### src/rtl/scan_wrapper_lanes.sv
// -----------------------------------------------------------------------------
// scan_wrapper_lanes
//
// Purpose:
//   Parametrised scan-chain wrapper that sits between a scan chain and one
//   user design. Scan data is shifted LANES bits per clock through a chain
//   register C of IN_W+OUT_W bits:
//     C[IN_W-1:0]   input section: the value that will be latched into io_in
//     C[L-1:IN_W]   output section: loaded from io_out on a capture cycle
//   A rising edge on latch_enable_in copies the input section into the
//   registered user input bus io_in. Scan control signals are passed down
//   the chain with one cycle of delay.
//
// Optional feature (macro SCAN_PARITY_EN):
//   When defined, C[IN_W-1] is an even-parity bit over C[IN_W-1:0]. A latch
//   is only accepted when parity is good; a bad latch leaves io_in and
//   io_in_valid unchanged and sets a sticky parity error. When undefined,
//   every latch edge is accepted and parity_err_out is tied low.
//
// Ports:
//   clk_in            in   1      clock, rising edge
//   reset_in          in   1      synchronous active-high reset
//   data_in           in   LANES  serial scan data from upstream
//   latch_enable_in   in   1      latch request, rising edge acts
//   scan_select_in    in   1      1 = capture io_out, 0 = shift
//   io_out            in   OUT_W  outputs of the user design
//   data_out          out  LANES  serial scan data to downstream (top of C)
//   latch_enable_out  out  1      latch_enable_in delayed one cycle
//   scan_select_out   out  1      scan_select_in delayed one cycle
//   io_in             out  IN_W   registered inputs to the user design
//   io_in_valid       out  1      set once a latch has been accepted
//   parity_err_out    out  1      sticky parity error
//
// Handshake: there is no valid/ready flow control. Each cycle the chain
// either shifts or captures according to scan_select_in; latching is an
// orthogonal event triggered by the rising edge of latch_enable_in.
// -----------------------------------------------------------------------------
module scan_wrapper_lanes #(
    parameter int IN_W  = 8,
    parameter int OUT_W = 8,
    parameter int LANES = 1
) (
    input  logic             clk_in,
    input  logic             reset_in,
    input  logic [LANES-1:0] data_in,
    input  logic             latch_enable_in,
    input  logic             scan_select_in,
    input  logic [OUT_W-1:0] io_out,
    output logic [LANES-1:0] data_out,
    output logic             latch_enable_out,
    output logic             scan_select_out,
    output logic [IN_W-1:0]  io_in,
    output logic             io_in_valid,
    output logic             parity_err_out
);

    localparam int L = IN_W + OUT_W;

    // Both sections must hold a whole number of lane-words so that a full
    // pass lines up with the section boundary.
    generate
        if ((LANES < 1) || ((IN_W % LANES) != 0) || ((OUT_W % LANES) != 0)) begin : g_bad_cfg
            $error("scan_wrapper_lanes: IN_W and OUT_W must be divisible by LANES");
        end
    endgenerate

    logic [L-1:0]    r_chain;
    logic            r_le_prev;
    logic [IN_W-1:0] r_io_in;
    logic            r_io_in_valid;
    logic            r_latch_enable_out;
    logic            r_scan_select_out;

    logic            w_latch_edge;
    logic [IN_W-1:0] w_in_sec;

    always_comb begin
        w_latch_edge = latch_enable_in & ~r_le_prev;
        // Pre-update input section: a latch in the same cycle as a shift
        // must see the value before the shift.
        w_in_sec     = r_chain[IN_W-1:0];
    end

`ifdef SCAN_PARITY_EN
    logic r_parity_err;
    logic w_parity_ok;

    always_comb begin
        w_parity_ok = ~(^w_in_sec);
    end
`endif

    always_ff @(posedge clk_in) begin
        if (reset_in) begin
            r_chain            <= '0;
            r_le_prev          <= 1'b0;
            r_io_in            <= '0;
            r_io_in_valid      <= 1'b0;
            r_latch_enable_out <= 1'b0;
            r_scan_select_out  <= 1'b0;
`ifdef SCAN_PARITY_EN
            r_parity_err       <= 1'b0;
`endif
        end else begin
            r_le_prev          <= latch_enable_in;
            r_latch_enable_out <= latch_enable_in;
            r_scan_select_out  <= scan_select_in;

            if (scan_select_in) begin
                // Capture: only the output section is loaded.
                r_chain[L-1:IN_W] <= io_out;
            end else begin
                // Shift: data_in[LANES-1] lands in C[LANES-1].
                r_chain <= {r_chain[L-LANES-1:0], data_in};
            end

            if (w_latch_edge) begin
`ifdef SCAN_PARITY_EN
                if (w_parity_ok) begin
                    r_io_in       <= {1'b0, w_in_sec[IN_W-2:0]};
                    r_io_in_valid <= 1'b1;
                end else begin
                    r_parity_err  <= 1'b1;
                end
`else
                r_io_in       <= w_in_sec;
                r_io_in_valid <= 1'b1;
`endif
            end
        end
    end

    assign data_out         = r_chain[L-1:L-LANES];
    assign latch_enable_out = r_latch_enable_out;
    assign scan_select_out  = r_scan_select_out;
    assign io_in            = r_io_in;
    assign io_in_valid      = r_io_in_valid;
`ifdef SCAN_PARITY_EN
    assign parity_err_out   = r_parity_err;
`else
    assign parity_err_out   = 1'b0;
`endif

endmodule
### config.mk
export PLATFORM = ihp-sg13g2
export DESIGN_NAME = scan_wrapper_lanes
export DESIGN_NICKNAME = d
export VERILOG_FILES = /design/src/rtl/scan_wrapper_lanes.sv
export SDC_FILE = /design/constraint.sdc
export NUM_CORES = 1
export LEC_CHECK = 0
export ABC_AREA = 0
export BUFFER_PORTS_ARGS = -buffer_cell sg13g2_buf_2
export CAP_MARGIN = 10
export CELL_PAD_IN_SITES_DETAIL_PLACEMENT = 1
export CELL_PAD_IN_SITES_GLOBAL_PLACEMENT = 2
export CORE_MARGIN = 24
export CORE_UTILIZATION = 33
export CTS_CLUSTER_DIAMETER = 60
export DETAILED_ROUTE_END_ITERATION = 10
export PLACE_DENSITY_LB_ADDON = 0.1
export SYNTH_ARGS = -nofsm -noshare
export SYNTH_HDL_FRONTEND = slang
export SYNTH_SLANG_ARGS = --single-unit
### constraint.sdc
create_clock -name clk_in -period 0.8 [get_ports clk_in]
set_input_delay 0.16 -clock clk_in [delete_from_list [all_inputs] [get_ports clk_in]]
set_output_delay 0.16 -clock clk_in [all_outputs]
set_load 0.1 [all_outputs]
Word-level counts from Yosys, hierarchy flattened
Index checks and enable logic that the tools add are counted.

storage, ports and cells
  logic and storage cells = 9
  output and inout port bits = 13
  latch bits = 0
  bits in registers = 27
  input bits = 13
  bits in read-only memories = 0
  memories kept = 0
  bits in writable memories = 0

operators by class
  $lt $le $gt $ge = 0
  $mul = 0
  reduce and logical (&&, ||, !) cells = 0
  multiplexer cells = 1
  bitwise logic cells = 2
  divide/modulo/power cells = 0
  shift-type cells = 0
  equality and inequality tests = 0
  add/subtract/negate cells = 0

operators by type and width
  cell           count
  $mux W8        1
  $and A1 B1 Y1  1
  $not A1 Y1     1

Longest topological paths before layout
Gate-level depths: netlist of run 1.

  word-level depth = 2
  gate-level depth with buffers = 4
  mapped depth without buffers = 2

Least setup slack after synthesis of run 1
Ideal clock, no wire load.

  path kind = reg2reg
  from = register latch_enable_out (netlist name)
  to = register r_io_in[0], in the netlist io_in[0]
  slack = -0.090 ns
  arrival time = 0.772 ns
  stages on the path, launching flop included = 4
  buffers on the path = 1
  library setup time = 0.118 ns
  required time = 0.682 ns
  period minus slack after synthesis = 0.890 ns
  cell sequence = dfrbpq_1 -> nor2b_2 -> buf_8 -> mux2_1

RTL lines
  element               line  text
  to (signal assigned)  126   r_io_in <= w_in_sec;
  to (decl)             69    logic [IN_W-1:0] r_io_in;

Worst setup path in the final report of run 1
  from = register r_io_in[7], in the netlist io_in[7]
  to = output io_in[7]

RTL lines
  element    line  text
  to (decl)  52    output logic [IN_W-1:0] io_in,

No word-level cell between the ends.

==> results of run 1 <==
[path summary, 6_finish.rpt]
path	from	to	cells past startpoint
setup / recovery	io_in[7]	io_in[7]	1
hold / removal	latch_enable_in	latch_enable_out	2
setup reg to reg	latch_enable_out	io_in[5]	3
hold reg to reg	r_chain[12]	r_chain[13]	2
[kinds of logic (layout without fill, tap and decap cells)]
family,Yosys count,in the layout,synth area share
AO/OA/AOI/OAI,17,17,0.0688
other,2,28,0.00648
flip-flops,27,27,0.590
multiplexers,8,8,0.0648
buffers and inverters,10,44,0.0704
AND/OR/NAND/NOR,52,52,0.199
[flip-flops by register name, summed over array words and instances (netlist names)]
register          cells
io_in_valid           1
io_in                 8
scan_select_out       1
r_chain              16
latch_enable_out      1
[power groups by stage]
stage | sequential [uW] | combinational (uW) | clock (uW)
after floorplan | 1940 | 123 | 0
after global placement | 1900 | 208 | 0
after detailed placement | 1900 | 209 | 0
after CTS | 1870 | 210 | 584
after global routing | 1870 | 232 | 636
final | 1870 | 211 | 555
[Yosys cell counts]
cell | instances | share of area
nand2_1 | 16 | 0.052
inv_1 | 1 | 0.0024
buf_1 | 1 | 0.0032
buf_2 | 3 | 0.012
buf_8 | 5 | 0.053
tielo | 1 | 0.0032
a21oi_1 | 17 | 0.069
nor2b_1 | 18 | 0.073
tiehi | 1 | 0.0032
nor2b_2 | 1 | 0.0057
nand2b_1 | 17 | 0.069
mux2_1 | 8 | 0.065
dfrbpq_1 | 27 | 0.59
[final cells by class]
| cell class | count | area [um2] |
|---|---|---|
| Sequential cell | 27 | 1340 |
| Tie cell | 28 | 203 |
| Clock inverter | 1 | 5.44 |
| Clock buffer | 7 | 87.1 |
| Timing Repair Buffer | 35 | 359 |
| Inverter | 1 | 5.44 |
| Multi-Input combinational cell | 77 | 746 |
| Fill cell | 475 | 3770 |
[routing by layer]
layer	global-route usage	vias up	part of all wire
Metal1	-	483	-
Metal2	0.0744	358	0.54
Metal3	0.0521	2	0.46
Metal4	0	0	0.00029
Metal5	0	-	0
[stage by stage]
step	hold slack, ns	utilization	instance area, um2	total power [uW]
3_3_place_gp	0.281	0.405	2640	2100
3_5_place_dp	0.288	0.405	2640	2110
6_report	0.123	0.421	2750	2640
2_1_floorplan	0.249	-	2450	2070
5_1_grt	0.113	0.421	2750	2740
4_1_cts	0.117	0.419	2730	2660
[repair_timing]
item,4_1_cts,5_1_grt
hold buffers,0,0
endpoints found under the setup margin,0,3
resized for setup,0,3
setup buffers,0,0
==> flow_metrics.env, run 1 <==
export IMPL_final_cells=176
export IMPL_worstSetupPathType="reg -> out"
export IMPL_finalWorstSetupSlack_ns=0.0396
export IMPL_period_share=0.951
export IMPL_setup_viol=0
export IMPL_synth_warnings=1
export IMPL_portBuffers=24
export IMPL_metal4_length_um=1
export IMPL_wl_metal2_um=1870
export IMPL_antenna_cells=0
export IMPL_cts_root_buffer="buf_4"
export IMPL_rows=21
export IMPL_maxCapViolations=0
export IMPL_die_area_mm2=0.0170
export IMPL_grt_first_pass_wirelength_um=5810
export IMPL_wl_per_cell_um=19.8
export IMPL_yosysSeqAreaShare=0.590
export IMPL_htree_num_levels=2
export IMPL_powerDensity_mw_per_mm2=961
export IMPL_clock_latency_ns=0.20
export IMPL_swShare=0.162
export IMPL_path_buf_inv=1
export IMPL_hp_class="in -> reg"
export IMPL_grt_ovfl_total=0
export IMPL_grt_pass1_vias=975
export IMPL_gp_congestion=0.476
export IMPL_finalHoldViolations=0
export IMPL_slew_viol_final=0
export IMPL_p_leak_uw=0.229
export IMPL_path_delay_family="buffers and inverters"
export IMPL_taps=0
export IMPL_core_area_mm2=0.00652
export IMPL_fin_worst_skew_ns=0.00583
export IMPL_grt_setup_unrepaired="false"
export IMPL_cts_sinks=27
export IMPL_final_common_cell="tiehi"
export IMPL_p_comb_frac=0.080
export IMPL_ant_nets=0
export IMPL_power_switching_uw=427
export IMPL_path_clk_slew_ns=0.05
export IMPL_ir_drop_v=0.00404
export IMPL_slowest_delay_ns=0.21
export IMPL_vias=843
export IMPL_place_inst=168
export IMPL_pre_cts_slack_ns=0.0814
export IMPL_die_h_um=130
export IMPL_avgSynthCellArea_um2=19.3
export IMPL_max_slew_margin_rel=0.914
export IMPL_area_growth_syn_to_layout_pct=22.5
export IMPL_route_final_wire_length_um=3490
export IMPL_grt_start_max_net_pins=9
export IMPL_clkPwrFrac=0.211
export IMPL_r2r_setup_slack_ns=0.17
export IMPL_worstMarginPinSlew_ns=0.216
export IMPL_routed_via_density=4.79
export IMPL_end_kind="output port"
export IMPL_p_seq_frac=0.709
export IMPL_internal_power_uw=2210
export IMPL_dp_hpwl_um=2730
export IMPL_drcViolationCount=0
export IMPL_io_pins=26
export IMPL_wl_metal3_um=1620
export IMPL_drv_fanout=0
export IMPL_die_width_um=130
export IMPL_final_nets=188
export IMPL_path_cells="buf_2"
export IMPL_max_freq_mhz=1320
export IMPL_cts_tree="built"
export IMPL_required_ns=0.64
export IMPL_final_cell_mix="tiehi, buf_2, nor2b_1, dfrbpq_1"
export IMPL_grt_usage=0.0310
export IMPL_status="finished clean"
export IMPL_tns_ns=0
export IMPL_cts_path_max_buffers=2
export IMPL_netlist_instances=116
export IMPL_worst_path_max_fanout=2
export IMPL_synth_seq_cells=27
export IMPL_yosys_cell_types_count=13
export IMPL_dr_pass1_iters=3
export IMPL_antenna_found_initial=0
export IMPL_drive_above_1_share=0.256
export IMPL_drt_initial_drc_count=33
export IMPL_arrival_ns=0.60
export IMPL_critPathSlowestCell="buf_2"
export IMPL_period_minus_slack_ns=0.760
export IMPL_start_util=0.344
export IMPL_critPathLaunchType="flip-flop"
export IMPL_syn_area_mm2=0.00224
export IMPL_cts_buffers=5
No activity file was read; power rests on OpenSTA's default activity.
==> run 2, diff against run 1 <==
--- a/config.mk
+++ b/config.mk
@@ -12,8 +12,10 @@
 export CELL_PAD_IN_SITES_GLOBAL_PLACEMENT = 2
 export CORE_MARGIN = 24
 export CORE_UTILIZATION = 33
+export CTS_BUF_LIST = sg13g2_buf_8 sg13g2_buf_16
 export CTS_CLUSTER_DIAMETER = 60
 export DETAILED_ROUTE_END_ITERATION = 10
+export MAX_ROUTING_LAYER = Metal4
 export PLACE_DENSITY_LB_ADDON = 0.1
 export SYNTH_ARGS = -nofsm -noshare
 export SYNTH_HDL_FRONTEND = slang
==> run 2 against run 1 <==
Compared with the run above: combinational power hardly changed; fmax is 6.4% higher; critical path depth stayed put; highest routed layer unchanged.
==> flow_metrics.env, run 2 (synthesis gave the netlist of run 1 again) <==
export IMPL_drt_initial_drc_count=34
export IMPL_worst_path_max_fanout=3
export IMPL_period_minus_slack_ns=0.715
export IMPL_cts_sinks=27
export IMPL_drv_fanout=0
export IMPL_r2r_setup_slack_ns=0.18
export IMPL_arrival_ns=0.55
export IMPL_r2r_end="io_in[5]"
export IMPL_dr_pass1_iters=3
export IMPL_slowest_delay_ns=0.22
export IMPL_critPathSlowestCell="buf_2"
export IMPL_end_kind="output port"
export IMPL_final_nets=188
export IMPL_path_delay_family="buffers and inverters"
export IMPL_start_util=0.344
export IMPL_ant_nets=0
export IMPL_antenna_found_initial=0
export IMPL_required_ns=0.64
export IMPL_area_growth_syn_to_layout_pct=23.6
export IMPL_p_seq_frac=0.650
export IMPL_p_comb_frac=0.072
export IMPL_hold_slack_ns=0.182
export IMPL_powerDensity_mw_per_mm2=1040
export IMPL_path_clk_slew_ns=0.03
export IMPL_regMostFlops="r_chain"
export IMPL_clkPwrFrac=0.278
export IMPL_max_freq_mhz=1400
export IMPL_grt_usage=0.0435
export IMPL_htree_num_levels=2
export IMPL_cts_resized=0
export IMPL_postCtsSetupBuffers=0
export IMPL_final_cells=176
export IMPL_tns_ns=0
export IMPL_r2r_cells=3
export IMPL_cts_root_buffer="buf_8"
export IMPL_ir_drop_v=0.00326
export IMPL_place_inst=168
export IMPL_path_cells="buf_2"
export IMPL_hp_class="in -> reg"
export IMPL_vias=838
export IMPL_p_leak_uw=0.228
export IMPL_setup_viol=0
export IMPL_grt_first_pass_wirelength_um=5820
export IMPL_rows=21
export IMPL_period_share=0.893
export IMPL_worstMarginPinSlew_ns=0.216
export IMPL_whs_endpoint="latch_enable_out"
export IMPL_ctsHoldBuffers=0
export IMPL_die_area_mm2=0.0170
export IMPL_io_pins=26
export IMPL_antenna_cells=0
export IMPL_drcViolationCount=0
export IMPL_largest_reg_flops=16
export IMPL_dp_hpwl_um=2730
export IMPL_cts_buffers=5
export IMPL_grt_pass1_vias=974
export IMPL_portBuffers=24
export IMPL_fin_worst_skew_ns=0.00231
export IMPL_hp_start="latch_enable_in"
export IMPL_maxCapViolations=0
export IMPL_finalHoldViolations=0
export IMPL_worstSetupPathType="reg -> out"
export IMPL_clock_latency_ns=0.14
export IMPL_r2r_start="latch_enable_out"
export IMPL_slew_viol_final=0
export IMPL_wl_per_cell_um=20.0
export IMPL_die_width_um=130
export IMPL_status="finished clean"
export IMPL_holdPathStages=2
export IMPL_core_area_mm2=0.00652
export IMPL_cts_tree="built"
export IMPL_swShare=0.160
export IMPL_final_cell_mix="buf_2, tiehi, nor2b_1, dfrbpq_1"
export IMPL_grt_start_max_net_pins=9
export IMPL_gp_congestion=0.584
export IMPL_internal_power_uw=2430
export IMPL_max_slew_margin_rel=0.914
export IMPL_route_final_wire_length_um=3520
export IMPL_taps=0
export IMPL_cts_path_max_buffers=2
export IMPL_critPathLaunchType="flip-flop"
export IMPL_power_switching_uw=464
export IMPL_grt_setup_unrepaired="false"
export IMPL_drive_above_1_share=0.256
export IMPL_routed_via_density=4.76
export IMPL_die_h_um=130
export IMPL_path_buf_inv=1
export IMPL_grt_ovfl_total=0
-- run 2: worst register-to-register path: cells and delay by family, from the launching register on --
family        cells  stage delay, ns
flops             1            0.19
simple gates      1            0.06
buf+inv           1            0.10
mux               1            0.15
-- run 2: worst max-delay path by stage --
stage,start,endpoint,slack [ns],cells after the start
detailed placement,reset_in,r_chain[15],0.08,4
global placement,reset_in,r_chain[15],0.08,4
finish,latch_enable_out,latch_enable_out,0.09,1
floorplan,latch_enable_out,io_in[0],0.05,3
global route,latch_enable_out,latch_enable_out,0.05,1
CTS,latch_enable_out,latch_enable_out,0.07,1
-- run 2: cell type report --
cell class / instances / area (um2)
Tie cell: 28 / 203
Sequential cell: 27 / 1340
Timing Repair Buffer: 35 / 343
Multi-Input combinational cell: 77 / 746
Inverter: 1 / 5.44
Clock inverter: 3 / 16.3
Fill cell: 478 / 3740
Clock buffer: 5 / 118
-- run 2: per-layer routing --
metal	routed length [um]	global-route usage	up-vias	part of all wire
Metal1	-	-	482	-
Metal2	1900	0.0741	354	0.54
Metal3	1620	0.0533	2	0.46
Metal4	1	0	0	0.00028
Metal5	0	-	-	0
-- run 2: through the flow --
stage | utilization | worst slack (ns) | instance area [um2] | power (uW)
6_report | 0.425 | 0.0853 | 2770 | 2890
3_3_place_gp | 0.405 | 0.0828 | 2640 | 2100
3_5_place_dp | 0.405 | 0.0814 | 2640 | 2110
4_1_cts | 0.425 | 0.0674 | 2770 | 2920
2_1_floorplan | - | 0.0515 | 2450 | 2070
5_1_grt | 0.425 | 0.0500 | 2770 | 2990
-- run 2: power groups by stage --
stage / clock, uW / combinational, uW / sequential [uW]
after CTS: 834 / 210 / 1880
after global placement: 0 / 208 / 1900
after detailed placement: 0 / 209 / 1900
after floorplan: 0 / 123 / 1940
final: 803 / 208 / 1880
after global routing: 883 / 229 / 1880
==> run 3, diff against run 2 <==
==> constraint.sdc (replaced) <==
create_clock -name clk_in -period 0.8 [get_ports clk_in]
set_input_delay 0 -clock clk_in [delete_from_list [all_inputs] [get_ports clk_in]]
set_output_delay 0 -clock clk_in [all_outputs]
set_load 0.1 [all_outputs]
==> run 3 against run 2 <==
Compared with the run above: combinational power decreased by 6%; largest power group unchanged; critical path type is now reg -> reg; clock skew about the same; worst hold slack got worse by 0.16 ns; critical endpoint is now io_in[0]; first-iteration DRC count decreased by 2.9%.
==> flow_metrics.env, run 3 (synthesis gave the netlist of run 1 again) <==
export IMPL_drcViolationCount=0
export IMPL_cts_tree="built"
export IMPL_hp_class="in -> reg"
export IMPL_powerDensity_mw_per_mm2=1060
export IMPL_dr_pass1_iters=2
export IMPL_worstMarginPinSlew_ns=0.218
export IMPL_core_area_mm2=0.00652
export IMPL_io_pins=26
export IMPL_p_total_uw=2890
export IMPL_die_area_mm2=0.0170
export IMPL_cts_path_max_buffers=2
export IMPL_dp_hpwl_um=2800
export IMPL_regMostFlops="r_chain"
export IMPL_taps=0
export IMPL_grt_start_max_net_pins=9
export IMPL_tns_ns=0
export IMPL_htree_num_levels=2
export IMPL_antenna_cells=0
export IMPL_final_cells=177
export IMPL_antenna_found_initial=0
export IMPL_route_final_wire_length_um=3610
export IMPL_die_h_um=130
export IMPL_holdPathStages=2
export IMPL_rows=21
export IMPL_r2r_cells=2
export IMPL_largest_reg_flops=16
export IMPL_place_inst=169
export IMPL_grt_ovfl_total=0
export IMPL_end_kind="flip-flop"
export IMPL_cts_root_buffer="buf_8"
export IMPL_final_nets=189
export IMPL_grt_first_pass_wirelength_um=6000
export IMPL_grt_pass1_vias=983
export IMPL_postCtsSetupBuffers=0
export IMPL_path_clk_slew_ns=0.03
export IMPL_p_leak_uw=0.232
export IMPL_n_fill_cell=463
export IMPL_setup_viol=0
export IMPL_cts_resized=0
export IMPL_clock_latency_ns=0.14
export IMPL_maxCapViolations=0
export IMPL_drive_above_1_share=0.226
export IMPL_required_ns=0.83
export IMPL_vias=828
export IMPL_final_cell_mix="tiehi, buf_2, nor2b_1, dfrbpq_1"
export IMPL_period_share=0.877
export IMPL_worstSetupPathType="reg -> reg"
export IMPL_area_growth_syn_to_layout_pct=22.0
export IMPL_ant_nets=0
export IMPL_start_util=0.344
export IMPL_die_width_um=130
export IMPL_grt_setup_unrepaired="false"
export IMPL_max_freq_mhz=1430
export IMPL_cts_sinks=27
export IMPL_final_area_mm2=0.00273
export IMPL_finalHoldViolations=0
export IMPL_ir_drop_v=0.00753
export IMPL_ctsHoldBuffers=0
export IMPL_critPathLaunchType="flip-flop"
export IMPL_max_slew_margin_rel=0.913
export IMPL_grt_usage=0.0440
export IMPL_routed_via_density=4.68
export IMPL_portBuffers=24
export IMPL_period_minus_slack_ns=0.702
export IMPL_status="finished clean"
export IMPL_cts_buffers=5
export IMPL_arrival_ns=0.73
export IMPL_fin_worst_skew_ns=0.00224
export IMPL_slew_viol_final=0
export IMPL_gp_congestion=0.584
export IMPL_dpl_cell_area_mm2=0.00260
export IMPL_drv_fanout=0
export IMPL_worst_path_max_fanout=8
export IMPL_drt_initial_drc_count=33
export IMPL_wl_per_cell_um=20.4
export IMPL_final_common_cell="tiehi"
run 3: power by group:
part / switching [uW] / total (uW) / internal (uW)
sequential: 8.81 / 1880 / 1870
combinational: 125 / 196 / 71.4
clock: 337 / 811 / 474
run 3: through the flow:
stage           util  setup WS [ns]  hold slack (ns)
5_1_grt        0.420         0.0527           0.0234
4_1_cts        0.420         0.0804           0.0143
2_1_floorplan      -         0.0515           0.0888
6_report       0.420         0.0984           0.0211
3_5_place_dp   0.399         0.0885            0.174
3_3_place_gp   0.399          0.109            0.174
run 3: metal layers:
layer	track usage	vias up	wire length, um
Metal4	0	0	1
Metal2	0.0813	343	2050
Metal1	-	483	-
Metal5	-	-	0
Metal3	0.0490	2	1560
run 3: worst max-delay path, stage by stage (launching register included):
cell and delay (ns):
dfrbpq_2 0.19, nor2b_2 0.18, mux2_1 0.21
run 3: cell type report:
type,count,area [um2],share of cell area
tie,28,203,0.0743
multi-input combinational,77,746,0.273
clock buffer,5,118,0.0431
sequential,27,1340,0.490
clock inverter,3,16.3,0.00597
timing repair buffer,36,307,0.112
inverter,1,5.44,0.00199
run 3: final timing paths:
path	start	to	slack (ns)
hold reg to reg	io_in_valid	io_in_valid	0.29
hold / removal	latch_enable_in	latch_enable_out	0.02
setup / recovery	latch_enable_out	io_in[0]	0.1
setup reg to reg	latch_enable_out	io_in[0]	0.1
